File: src/rtl/branch_hazard_ctrl.sv
// ============================================================================
// branch_hazard_ctrl: ID-stage branch/jump hazard stall, operand forwarding
// select and taken-redirect sequencing for the RV32I pipeline.
// Optional perf counters enabled by macro BRANCH_PERF_CNT_EN.
// Revision: 1.0
// ============================================================================
`default_nettype none

module branch_hazard_ctrl (
    input  logic        clk_i,
    input  logic        rst_i,
    input  logic        ID_Valid_i,
    input  logic        ID_BranchE_i,
    input  logic        ID_JumpE_i,
    input  logic        ID_isJALR_i,
    input  logic [4:0]  ID_Rs1Addr_i,
    input  logic [4:0]  ID_Rs2Addr_i,
    input  logic [4:0]  EX_RdAddr_i,
    input  logic        EX_RegWrite_i,
    input  logic        EX_MemRead_i,
    input  logic [4:0]  MEM_RdAddr_i,
    input  logic        MEM_RegWrite_i,
    input  logic        MEM_MemRead_i,
    input  logic [4:0]  WB_RdAddr_i,
    input  logic        WB_RegWrite_i,
    input  logic        Mem_stall_i,
    input  logic        PC_source_i,
    input  logic [31:0] Branch_target_i,
    output logic [1:0]  Fwd_Rs1_sel_o,
    output logic [1:0]  Fwd_Rs2_sel_o,
    output logic        Stall_IF_o,
    output logic        Stall_ID_o,
    output logic        Bubble_EX_o,
    output logic        PC_load_o,
    output logic [31:0] PC_target_o,
    output logic        Flush_IFID_o
`ifdef BRANCH_PERF_CNT_EN
    ,
    output logic [31:0] Branch_count_o,
    output logic [31:0] Taken_count_o,
    output logic [31:0] Stall_cycles_o
`endif
);

    typedef enum logic [0:0] {
        RUN   = 1'b0,
        STALL = 1'b1
    } state_t;

    state_t     state_q, state_d;
    logic [1:0] cnt_q, cnt_d;

    logic       cf;
    logic       use_rs1, use_rs2;
    logic       rs1_nz, rs2_nz;
    logic       ex_match, mem_match;
    logic [1:0] need;
    logic       stall;
    logic       redirect;

    assign cf      = ID_Valid_i & (ID_BranchE_i | ID_JumpE_i);
    assign use_rs1 = ID_BranchE_i | (ID_JumpE_i & ID_isJALR_i);
    assign use_rs2 = ID_BranchE_i;
    assign rs1_nz  = (ID_Rs1Addr_i != 5'd0);
    assign rs2_nz  = (ID_Rs2Addr_i != 5'd0);

    // Only sources the instruction actually reads can create a hazard.
    assign ex_match  = EX_RegWrite_i &
                       ((use_rs1 & rs1_nz & (EX_RdAddr_i == ID_Rs1Addr_i)) |
                        (use_rs2 & rs2_nz & (EX_RdAddr_i == ID_Rs2Addr_i)));
    assign mem_match = MEM_RegWrite_i &
                       ((use_rs1 & rs1_nz & (MEM_RdAddr_i == ID_Rs1Addr_i)) |
                        (use_rs2 & rs2_nz & (MEM_RdAddr_i == ID_Rs2Addr_i)));

    always_comb begin
        need = 2'd0;
        if (ex_match && EX_MemRead_i) begin
            need = 2'd2;
        end else if (ex_match || (mem_match && MEM_MemRead_i)) begin
            need = 2'd1;
        end
    end

    always_comb begin
        Fwd_Rs1_sel_o = 2'd0;
        Fwd_Rs2_sel_o = 2'd0;
        if (!rst_i) begin
            if (rs1_nz && MEM_RegWrite_i && !MEM_MemRead_i && (MEM_RdAddr_i == ID_Rs1Addr_i)) begin
                Fwd_Rs1_sel_o = 2'd1;
            end else if (rs1_nz && WB_RegWrite_i && (WB_RdAddr_i == ID_Rs1Addr_i)) begin
                Fwd_Rs1_sel_o = 2'd2;
            end
            if (rs2_nz && MEM_RegWrite_i && !MEM_MemRead_i && (MEM_RdAddr_i == ID_Rs2Addr_i)) begin
                Fwd_Rs2_sel_o = 2'd1;
            end else if (rs2_nz && WB_RegWrite_i && (WB_RdAddr_i == ID_Rs2Addr_i)) begin
                Fwd_Rs2_sel_o = 2'd2;
            end
        end
    end

    assign stall    = !rst_i && ((state_q == STALL) || (cf && (need != 2'd0)));
    assign redirect = !rst_i && !Mem_stall_i && (state_q == RUN) && cf &&
                      (need == 2'd0) && PC_source_i;

    assign Stall_IF_o   = stall;
    assign Stall_ID_o   = stall;
    assign Bubble_EX_o  = stall & ~Mem_stall_i;
    assign PC_load_o    = redirect;
    assign Flush_IFID_o = redirect;
    assign PC_target_o  = redirect ? Branch_target_i : 32'd0;

    always_comb begin
        state_d = state_q;
        cnt_d   = cnt_q;
        if (!Mem_stall_i) begin
            case (state_q)
                RUN: begin
                    if (cf && (need != 2'd0)) begin
                        cnt_d   = need - 2'd1;
                        state_d = (need == 2'd2) ? STALL : RUN;
                    end
                end
                STALL: begin
                    cnt_d = cnt_q - 2'd1;
                    if (cnt_q == 2'd1) begin
                        state_d = RUN;
                    end
                end
                default: state_d = RUN;
            endcase
        end
    end

    always_ff @(posedge clk_i) begin
        if (rst_i) begin
            state_q <= RUN;
            cnt_q   <= 2'd0;
        end else begin
            state_q <= state_d;
            cnt_q   <= cnt_d;
        end
    end

`ifdef BRANCH_PERF_CNT_EN
    logic [31:0] branch_cnt_q, taken_cnt_q, stall_cnt_q;
    logic        resolved;

    assign resolved = !Mem_stall_i && (state_q == RUN) && cf && (need == 2'd0);

    // Counters saturate rather than wrap so long runs never read as short ones.
    always_ff @(posedge clk_i) begin
        if (rst_i) begin
            branch_cnt_q <= 32'd0;
            taken_cnt_q  <= 32'd0;
            stall_cnt_q  <= 32'd0;
        end else begin
            if (resolved && (branch_cnt_q != 32'hFFFF_FFFF)) begin
                branch_cnt_q <= branch_cnt_q + 32'd1;
            end
            if (redirect && (taken_cnt_q != 32'hFFFF_FFFF)) begin
                taken_cnt_q <= taken_cnt_q + 32'd1;
            end
            if (stall && !Mem_stall_i && (stall_cnt_q != 32'hFFFF_FFFF)) begin
                stall_cnt_q <= stall_cnt_q + 32'd1;
            end
        end
    end

    assign Branch_count_o = rst_i ? 32'd0 : branch_cnt_q;
    assign Taken_count_o  = rst_i ? 32'd0 : taken_cnt_q;
    assign Stall_cycles_o = rst_i ? 32'd0 : stall_cnt_q;
`endif

endmodule

`default_nettype wire

File: config.mk
export PLATFORM = asap7
export DESIGN_NAME = branch_hazard_ctrl
export DESIGN_NICKNAME = d
export VERILOG_FILES = /design/src/rtl/branch_hazard_ctrl.sv
export SDC_FILE = /design/constraint.sdc
export NUM_CORES = 1
export LEC_CHECK = 0
export BUFFER_PORTS_ARGS = -buffer_cell BUFx4_ASAP7_75t_R
export CAP_MARGIN = 20
export CELL_PAD_IN_SITES_DETAIL_PLACEMENT = 0
export CELL_PAD_IN_SITES_GLOBAL_PLACEMENT = 1
export CORE_AREA = 3 3 10.4 10.6
export CORNER = BC
export CTS_CLUSTER_DIAMETER = 20
export DETAILED_ROUTE_END_ITERATION = 12
export DIE_AREA = 0 0 13.4 13.6
export GPL_TIMING_DRIVEN = 0
export PLACE_DENSITY = 0.93
export SLEW_MARGIN = 10
export SYNTH_ARGS = -nofsm -noshare
export SYNTH_HDL_FRONTEND = slang
export SYNTH_SLANG_ARGS = --single-unit
export TNS_END_PERCENT = 5
File: constraint.sdc
# times in ps, capacitances in fF
create_clock -name clk_i -period 490 [get_ports clk_i]
set_clock_uncertainty 15 [all_clocks]
set_input_delay 24.5 -clock clk_i [delete_from_list [all_inputs] [get_ports clk_i]]
set_output_delay 24.5 -clock clk_i [all_outputs]
set_load 5 [all_outputs]
==> results.md, run 1 <==
- STA classifies the critical path endpoint as a primary output.
- Static timing analysis puts the maximum clock frequency at 3500 MHz.
- The routed length per instance is 2.38 um.
- After routing the design area is 27.5 um^2.
- For the final routed database, the setup TNS stands at 0 ps.
- The detailed placement HPWL is 666 um.
- The average cell area after synthesis is 0.118 um^2.
- Across the VDD grid, the largest voltage drop is 0.000458 V.
- The number of H-tree levels is 1.
- The die covers 182 um^2.
- The final cycle utilization of the critical path is 0.584.
- The total count of hold-check failures in the final report is 0.
- Summed over all cells, the static leakage comes to 21.6 nW.
- Of all nets on the critical path, the largest fanout is 10.
- The M4 routed wirelength is 187 um.
- The routed length on M2 is 226 um.
- The share of the synthesized area in the top cell type is 0.331.
- The arrival time at the worst endpoint is 246 ps.
- In the synthesized netlist, the number of instances is 123.
- The most frequently used flop master after synthesis is DFFHQNx1_ASAP7_75t_R.
- Traced cell by cell, the critical path runs through BUFx4 -> OR5x1 -> AND2x2 -> AO32x1 -> AOI22x1 -> AND5x2 -> BUFx3 -> AND2x2 -> BUFx4.
- The effective utilization at floorplan is 0.271.
- The count of distinct cell types in the synthesized netlist is 28.
- The number of non-filler instances in the completed layout is 290.
- After detailed routing, the number of vias per cell comes to 5.31.
- The detail route stage leaves a number of antenna-violating nets equal to 0.
- The number of cell rows is 27.
- The number of global-route vias before repair was 1620.
- The CTS buffer count is 3.
- Synthesis inferred 3 register bits.
- Summing internal, switching and leakage power gives 0.0793 mW.
- The launching element type of the critical path is a primary input.
- In this run the vertical extent of the chip is 13.6 um.
- The number of warning messages in the yosys log is 1.
- Broken down by cell family, the worst path's largest delay share belongs to simple AND/OR/NAND/NOR gates.
- Setup repair after global routing left no endpoint under its margin.
- The final layout contains 307 nets.
- The count of buffer and inverter cells on the critical path is 3.
- The total via count after detailed routing is 1539.
- In the post-route analysis, the smallest setup slack over all paths is 204 ps.
- Setup slack on the worst reg-to-reg path comes out at 349 ps.
- The total global-route track usage is 0.0442.
- The total area inside the core boundary comes to 53.5 um^2.
- Relative to the synthesized area, the layout overhead comes to 89.5%.
- After detailed placement, the design holds a cell count of 286.
- The class of the worst hold path is in2reg.
- The total overflow reported by the global router is 0.
- Summing all placed instances gives a cell area of 27.2 um^2.
- The DRC violations left is 0.
- The hold buffer count at CTS is 0.
- Routability-driven placement finished with a final weighted congestion of 0.497.
- The first global-routing pass estimated 971 um of wire.
- The clock latency of the later-clocked register in the worst-skew pair is 25 ps.
- The tool flagged a number of max-cap violations equal to 0.
- In this run the tightest slew margin relative to its limit is 0.867.
- Clock-pin slew was measured on the worst setup and hold paths at 7 ps.
- The die extent in x is 13.4 um.
- Entering global routing, the biggest net connects 12 pins.
- The minimum setup slack after placement is 204 ps.
- The worst setup path is of the in2out kind.
- Signal routing reaches up to M5.
- At the pin with the least slew margin, the transition time is 42.7 ps.
- The count of inserted antenna diode cells is 0.
- In this run the tool buffered the top-level ports with 109 buffer cells.
- The number of instances resized during post-cts repair is 0.
- Summed over all instances, the cell type with the most area after synthesis is XNOR2x2_ASAP7_75t_R.
- In the final layout, the share of cells above drive strength 1 is 0.818.
- The number of nets handed over by synthesis was 193.
- TritonCTS built the clock tree.
- The number of buffers on the longest clock path is 2.
- Clock tree synthesis found a total of 3 sinks.
- The M3 wire length is 189 um.
- The fill cell instance count of the final layout is 274.
- The post-synthesis cell area is 14.5 um^2.
- The final number of setup-violating endpoints is 0.
- The post-detailed-routing wire length is 690 um.
- The flow ran to the end, and the final reports show no timing, DRC or antenna violations.
- For the finished layout, the period the worst path requires is 286 ps.
- The sequential cell area fraction in the yosys report is 0.0602.
- The buffers inserted during post-CTS setup optimization is 0.
- The highest-delay cell along the critical path is OR5x1_ASAP7_75t_R.
- The root buffer selected by CTS is BUFx2_ASAP7_75t_R.
- Data on the critical path is required at its endpoint by 451 ps.
- The power per cell area is 2880 nW/um^2.
- The first routing iteration left 25 violations.
- On the worst path, the slowest cell contributes a delay of 38 ps.
- The I/O pin count is 111.
- By area the synthesized netlist is led by XNOR2x2_ASAP7_75t_R, AND2x2_ASAP7_75t_R, DFFHQNx1_ASAP7_75t_R.
- The max-slew violation total from the final report was 0.
- The detailed-routing iteration count for the pre-antenna-repair pass is 2.
- Counting flops with an async set or reset pin after synthesis yields a share of 0.
sequential cells by signal, indices dropped and copies added, names as in the netlist:
name and cells:
cnt_q 2, state_q 1
cell usage after synthesis (2+ instances only):
cell / count
AND2x2_ASAP7_75t_R: 35
AND2x4_ASAP7_75t_R: 2
AND3x1_ASAP7_75t_R: 5
AND4x1_ASAP7_75t_R: 3
AND5x1_ASAP7_75t_R: 5
AO21x1_ASAP7_75t_R: 4
AO32x1_ASAP7_75t_R: 2
BUFx2_ASAP7_75t_R: 2
BUFx3_ASAP7_75t_R: 2
DFFHQNx1_ASAP7_75t_R: 3
INVx1_ASAP7_75t_R: 5
NOR2x1_ASAP7_75t_R: 4
OAI21x1_ASAP7_75t_R: 3
OR2x2_ASAP7_75t_R: 3
OR3x1_ASAP7_75t_R: 2
OR5x1_ASAP7_75t_R: 2
XNOR2x2_ASAP7_75t_R: 30
layout by cell type (no fill, tap or decap), types with 4 or more instances in the layout:
| master | Yosys | routed |
|---|---|---|
| XNOR2x2_ASAP7_75t_R | 30 | 30 |
| NOR2x1_ASAP7_75t_R | 4 | 4 |
| AND5x1_ASAP7_75t_R | 5 | 5 |
| AND3x1_ASAP7_75t_R | 5 | 5 |
| BUFx2_ASAP7_75t_R | 2 | 6 |
| INVx1_ASAP7_75t_R | 5 | 5 |
| AND2x2_ASAP7_75t_R | 35 | 35 |
| AO21x1_ASAP7_75t_R | 4 | 4 |
| BUFx4_ASAP7_75t_R | 0 | 109 |
logic make-up after synthesis:
kind of cell    Yosys count  synth area share
buf+inv                  11            0.0552
xor+xnor                 30             0.331
simple gates             66             0.448
compound gates           13             0.105
flops                     3            0.0602
layer usage:
| layer | vias up | GRT usage |
|---|---|---|
| M1 | 644 | - |
| M2 | 733 | 0.0800 |
| M3 | 125 | 0.0555 |
| M4 | 37 | 0.0568 |
| M5 | 0 | 0.0337 |
| M6 | 0 | 0 |
| M7 | - | 0 |
tightest hold or removal path: cells and delay by family:
kind | cells | cell delay [ps]
buffers and inverters | 1 | 13
AO/OA/AOI/OAI | 2 | 17
layout make-up:
| class | count | area, um^2 | share of cell area |
|---|---|---|---|
| Clock buffer | 4 | 0.292 | 0.0106 |
| Timing Repair Buffer | 109 | 11.1 | 0.404 |
| Tap cell | 54 | 1.57 | 0.0572 |
| Inverter | 5 | 0.219 | 0.00795 |
| Multi-Input combinational cell | 109 | 12.8 | 0.467 |
| Buffer | 6 | 0.583 | 0.0212 |
| Sequential cell | 3 | 0.875 | 0.0318 |
metrics by stage:
| stage | util | hold WS [ps] |
|---|---|---|
| after CTS | 0.514 | 5.02 |
| after global routing | 0.514 | 5.05 |
| after detailed placement | 0.508 | 32.0 |
| final | 0.514 | 4.82 |
| after global placement | 0.508 | 31.9 |
| after floorplan | - | 27.6 |
path summary, 6_finish.rpt:
path                                            start                     to  cells after the start
worst min register to register  cnt_q[1]$_SDFFE_PP0P_  cnt_q[1]$_SDFFE_PP0P_                      2
worst min-delay path                            rst_i  cnt_q[1]$_SDFFE_PP0P_                      3
worst max register to register   state_q$_SDFFE_PP0N_  cnt_q[0]$_SDFFE_PP0P_                      3
worst max-delay path                  ID_Rs1Addr_i[1]        PC_target_o[25]                      9
where the power goes:
group	internal [mW]	leakage, nW	switching, mW	total, mW
registers	0.00937	0.495	0.0000239	0.00940
clock network	0.0106	0.174	0.00489	0.0155
logic	0.0367	21.0	0.0176	0.0543
total	0.0567	21.6	0.0225	0.0793
No activity file was read; power rests on OpenSTA's default activity.
==> run 2: changes to the inputs <==
CORE_AREA = 3 3 10.6 10.8   (was 3 3 10.4 10.6)
DIE_AREA = 0 0 13.6 13.8   (was 0 0 13.4 13.6)
PLACE_DENSITY = 0.9   (was 0.93)
clock period = 266 ps   (was 490 ps; I/O delays follow)
==> run 2 against run 1 <==
Sequential cell count unchanged. First-iteration DRC count is 48% lower. Wire length down 1.9%. Power rose by 86%. Global-route usage shrank 0.22 points. Utilization down 2.6 points. Critical path type unchanged. Critical endpoint is now PC_target_o[31]. Largest cell class unchanged.
==> results.md, run 2 (synthesis results as in run 1) <==
- The post-detailed-routing wire length is 677 um (-1.9%).
- The slowest stage of the critical path is the OR5x1_ASAP7_75t_R cell.
- The arrival time at the worst endpoint is 230 ps (-17 ps).
- The average vias per placed instance was 5.21 (-1.9%).
- The I/O pin count is 111 (unchanged).
- The flow ran to the end, and the final reports show no timing, DRC or antenna violations.
- The internal power contribution is 0.105 mW (+85%).
- The minimum clock period after layout is 258 ps.
- The clock latency of the later-clocked register in the worst-skew pair is 26 ps (about the same).
- The floorplan die height is 13.8 um (+1.5%).
- The final number of setup-violating endpoints is 0 (unchanged).
- The highest net fanout along the worst path was 10 (unchanged).
- The first-pass GRT wire length is 951 um (-2.1%).
- For this run, the top clock speed supported by timing is 3870 MHz.
- The core footprint is 57.2 um^2 (+6.8%).
- The effective utilization at floorplan is 0.254 (-0.0172).
- The post-layout instance area was 27.9 um^2 (+1.3%).
- The total global-route track usage is 0.0420 (-0.00221).
- The final cycle utilization of the critical path is 0.970.
- The worst hold slack after final layout came to 5.36 ps (+0.540 ps).
- The maximum single-stage delay on the critical path is 39 ps (about the same).
- The die extent in x is 13.6 um (+1.5%).
- The data required time of the worst path was 238 ps (-213 ps).
- The number of buffers on the longest clock path came to 2 (unchanged).
- The total count of hold-check failures in the final report is 0 (unchanged).
- The register containing the most flip-flops in the final layout is cnt_q.
- The fill cell instance count of the final layout is 308 (+12%).
- The area of the die was 188 um^2 (+3.0%).
- The area taken by multi-input logic gates is 12.8 um^2 (unchanged).
- The number of cell rows came to 28 (+3.7%).
- The count of inserted antenna diode cells is 0 (unchanged).
- The total chip power came to 0.147 mW (+86%).
- The flip-flop count of the largest register, all copies and words added is 2 (unchanged).
- The max-slew violation total from the final report is 0 (unchanged).
- The class of the worst hold path is in2reg.
- The fraction of final layout cells sized beyond drive strength 1 was 0.820 (+0.00229).
- The combinational share of power is 0.685 (about the same).
- The detailed-routing iteration count for the pre-antenna-repair pass is 3 (+1).
- The detailed placement HPWL came to 646 um (-3.0%).
- The power per cell area is 5280 nW/um^2 (+83%).
- The switching component of the power is 0.0419 mW (+86%).
- The clock tree from TritonCTS is done.
- Traced cell by cell, the critical path runs through BUFx4 -> OR5x1 -> AND2x2 -> AO32x1 -> AOI22x1 -> AND5x2 -> BUFx4f -> AND2x2 -> BUFx4.
- The area growth from synthesis to layout is 92.0%.
- The DRC violations left is 0 (unchanged).
- The tree is rooted in a BUFx2_ASAP7_75t_R.
- In the layout the commonest cells are BUFx4_ASAP7_75t_R, AND2x2_ASAP7_75t_R, XNOR2x2_ASAP7_75t_R, BUFx2_ASAP7_75t_R.
- The number of buffers added on ports is 109 (unchanged).
- The total overflow reported by the global router is 0 (unchanged).
- The pin count of the biggest net entering global routing is 12 (unchanged).
- The largest voltage drop on the vdd net is 0.00112 V (+150%).
- The number of max-cap violations is 0 (unchanged).
- The leading cell type in the layout, fill and taps excluded is BUFx4_ASAP7_75t_R.
- The category of the critical setup timing path is in2out.
- The sequential cell area came to 0.875 um^2 (unchanged).
- The number of global-route vias before repair is 1549 (-4.4%).
- The leakage power summed over all cells was 22.0 nW (+1.6%).
- The cell count after placement is 288 (+0.70%).
- The slew at the pin closest to its max-slew limit is 42.4 ps (-0.308 ps).
- The final setup TNS is 0 ps (unchanged).
- The switching share of total power is 0.285 (+0.000831).
- The cell area reported after detailed placement is 27.3 um^2 (+0.21%).
- The number of H-tree levels was 1 (unchanged).
- The number of non-filler instances in the completed layout is 295 (+1.7%).
- The worst setup path is launched from a primary input.
- The clock-pin slew of the registers on the worst-case setup and hold paths is 8 ps (about the same).
- The total via count after detailed routing is 1536 (-0.19%).
- The worst max-slew margin expressed relative to the limit is 0.867 (+0.000962).
- The CTS sink count was 3 (unchanged).
- The number of design-rule violations left by the first detailed-router iteration is 13 (-48%).
- The sequential share of power is 0.118 (about the same).
- The final antenna-violating net count was 0 (unchanged).
- The CTS buffer count is 3 (unchanged).
- The element type at the critical path end is a primary output.
- The global placer's final weighted congestion is 0.493 (-0.78%).
- Setup repair after global routing left no endpoint under its margin.
- The count of nets after finishing was 310 (+0.98%).
- The routed length per instance was 2.29 um (-3.5%).
- The largest registers in the layout are cnt_q (2), state_q (1).
- The clock network fraction of design power is 0.198 (+0.002).
-- run 2: cell types whose count changed in the layout (fill, tap and decap cells not counted) --
| cell | change |
|---|---|
| BUFx2_ASAP7_75t_R | +1 |
| BUFx4f_ASAP7_75t_R | +2 |
-- run 2: worst max-delay path, delay by kind of cell --
kind | cells | cell delay, ps
AO/OA/AOI/OAI | 2 | 42
AND/OR/NAND/NOR | 4 | 110
buffers and inverters | 3 | 60
-- run 2: path summary, 6_finish.rpt --
path | from | to | slack (ps) | cells after the start
setup reg to reg | state_q$_SDFFE_PP0N_ | cnt_q[0]$_SDFFE_PP0P_ | 126 | 3
setup / recovery | ID_Rs1Addr_i[1] | PC_target_o[31] | 8 | 9
hold / removal | rst_i | cnt_q[1]$_SDFFE_PP0P_ | 5 | 4
hold reg to reg | cnt_q[1]$_SDFFE_PP0P_ | cnt_q[1]$_SDFFE_PP0P_ | 38 | 2
-- run 2: layout make-up --
type,count,area share
Sequential cell,3,0.0314
Clock buffer,4,0.0105
Multi-Input combinational cell,109,0.461
Buffer,6,0.0230
Timing Repair Buffer,112,0.408
Tap cell,56,0.0586
Inverter,5,0.00785
-- run 2: repair_timing --
| action | 4_1_cts | 5_1_grt |
|---|---|---|
| gates resized for setup | 0 | 2 |
| endpoints found under the hold margin | 1 | 0 |
| hold buffers | 1 | 0 |
| endpoints found under the setup margin | 0 | 30 |
| setup buffers | 0 | 2 |
-- run 2: power groups by stage --
stage	combinational, mW	clock [mW]	sequential [mW]
global route	0.104	0.0310	0.0173
floorplan	0.0484	0	0.0177
finish	0.101	0.0291	0.0173
CTS	0.101	0.0294	0.0173
detailed placement	0.100	0	0.0177
global placement	0.0998	0	0.0177
-- run 2: metrics by stage --
stage | utilization | worst slack (ps)
after floorplan | - | 47.6
after global placement | 0.477 | 1.18
after detailed placement | 0.477 | 0.390
after CTS | 0.484 | 0.390
after global routing | 0.488 | 0.0987
final | 0.488 | 7.89
-- run 2: routing by layer --
layer / up-vias / global-route usage / routed length (um) / share of wire
M1: 650 / - / - / -
M2: 706 / 0.0738 / 204 / 0.30
M3: 126 / 0.0553 / 205 / 0.30
M4: 50 / 0.0523 / 177 / 0.26
M5: 2 / 0.0340 / 89 / 0.13
M6: 2 / 0 / 0 / 0
M7: - / 0 / 0 / 0
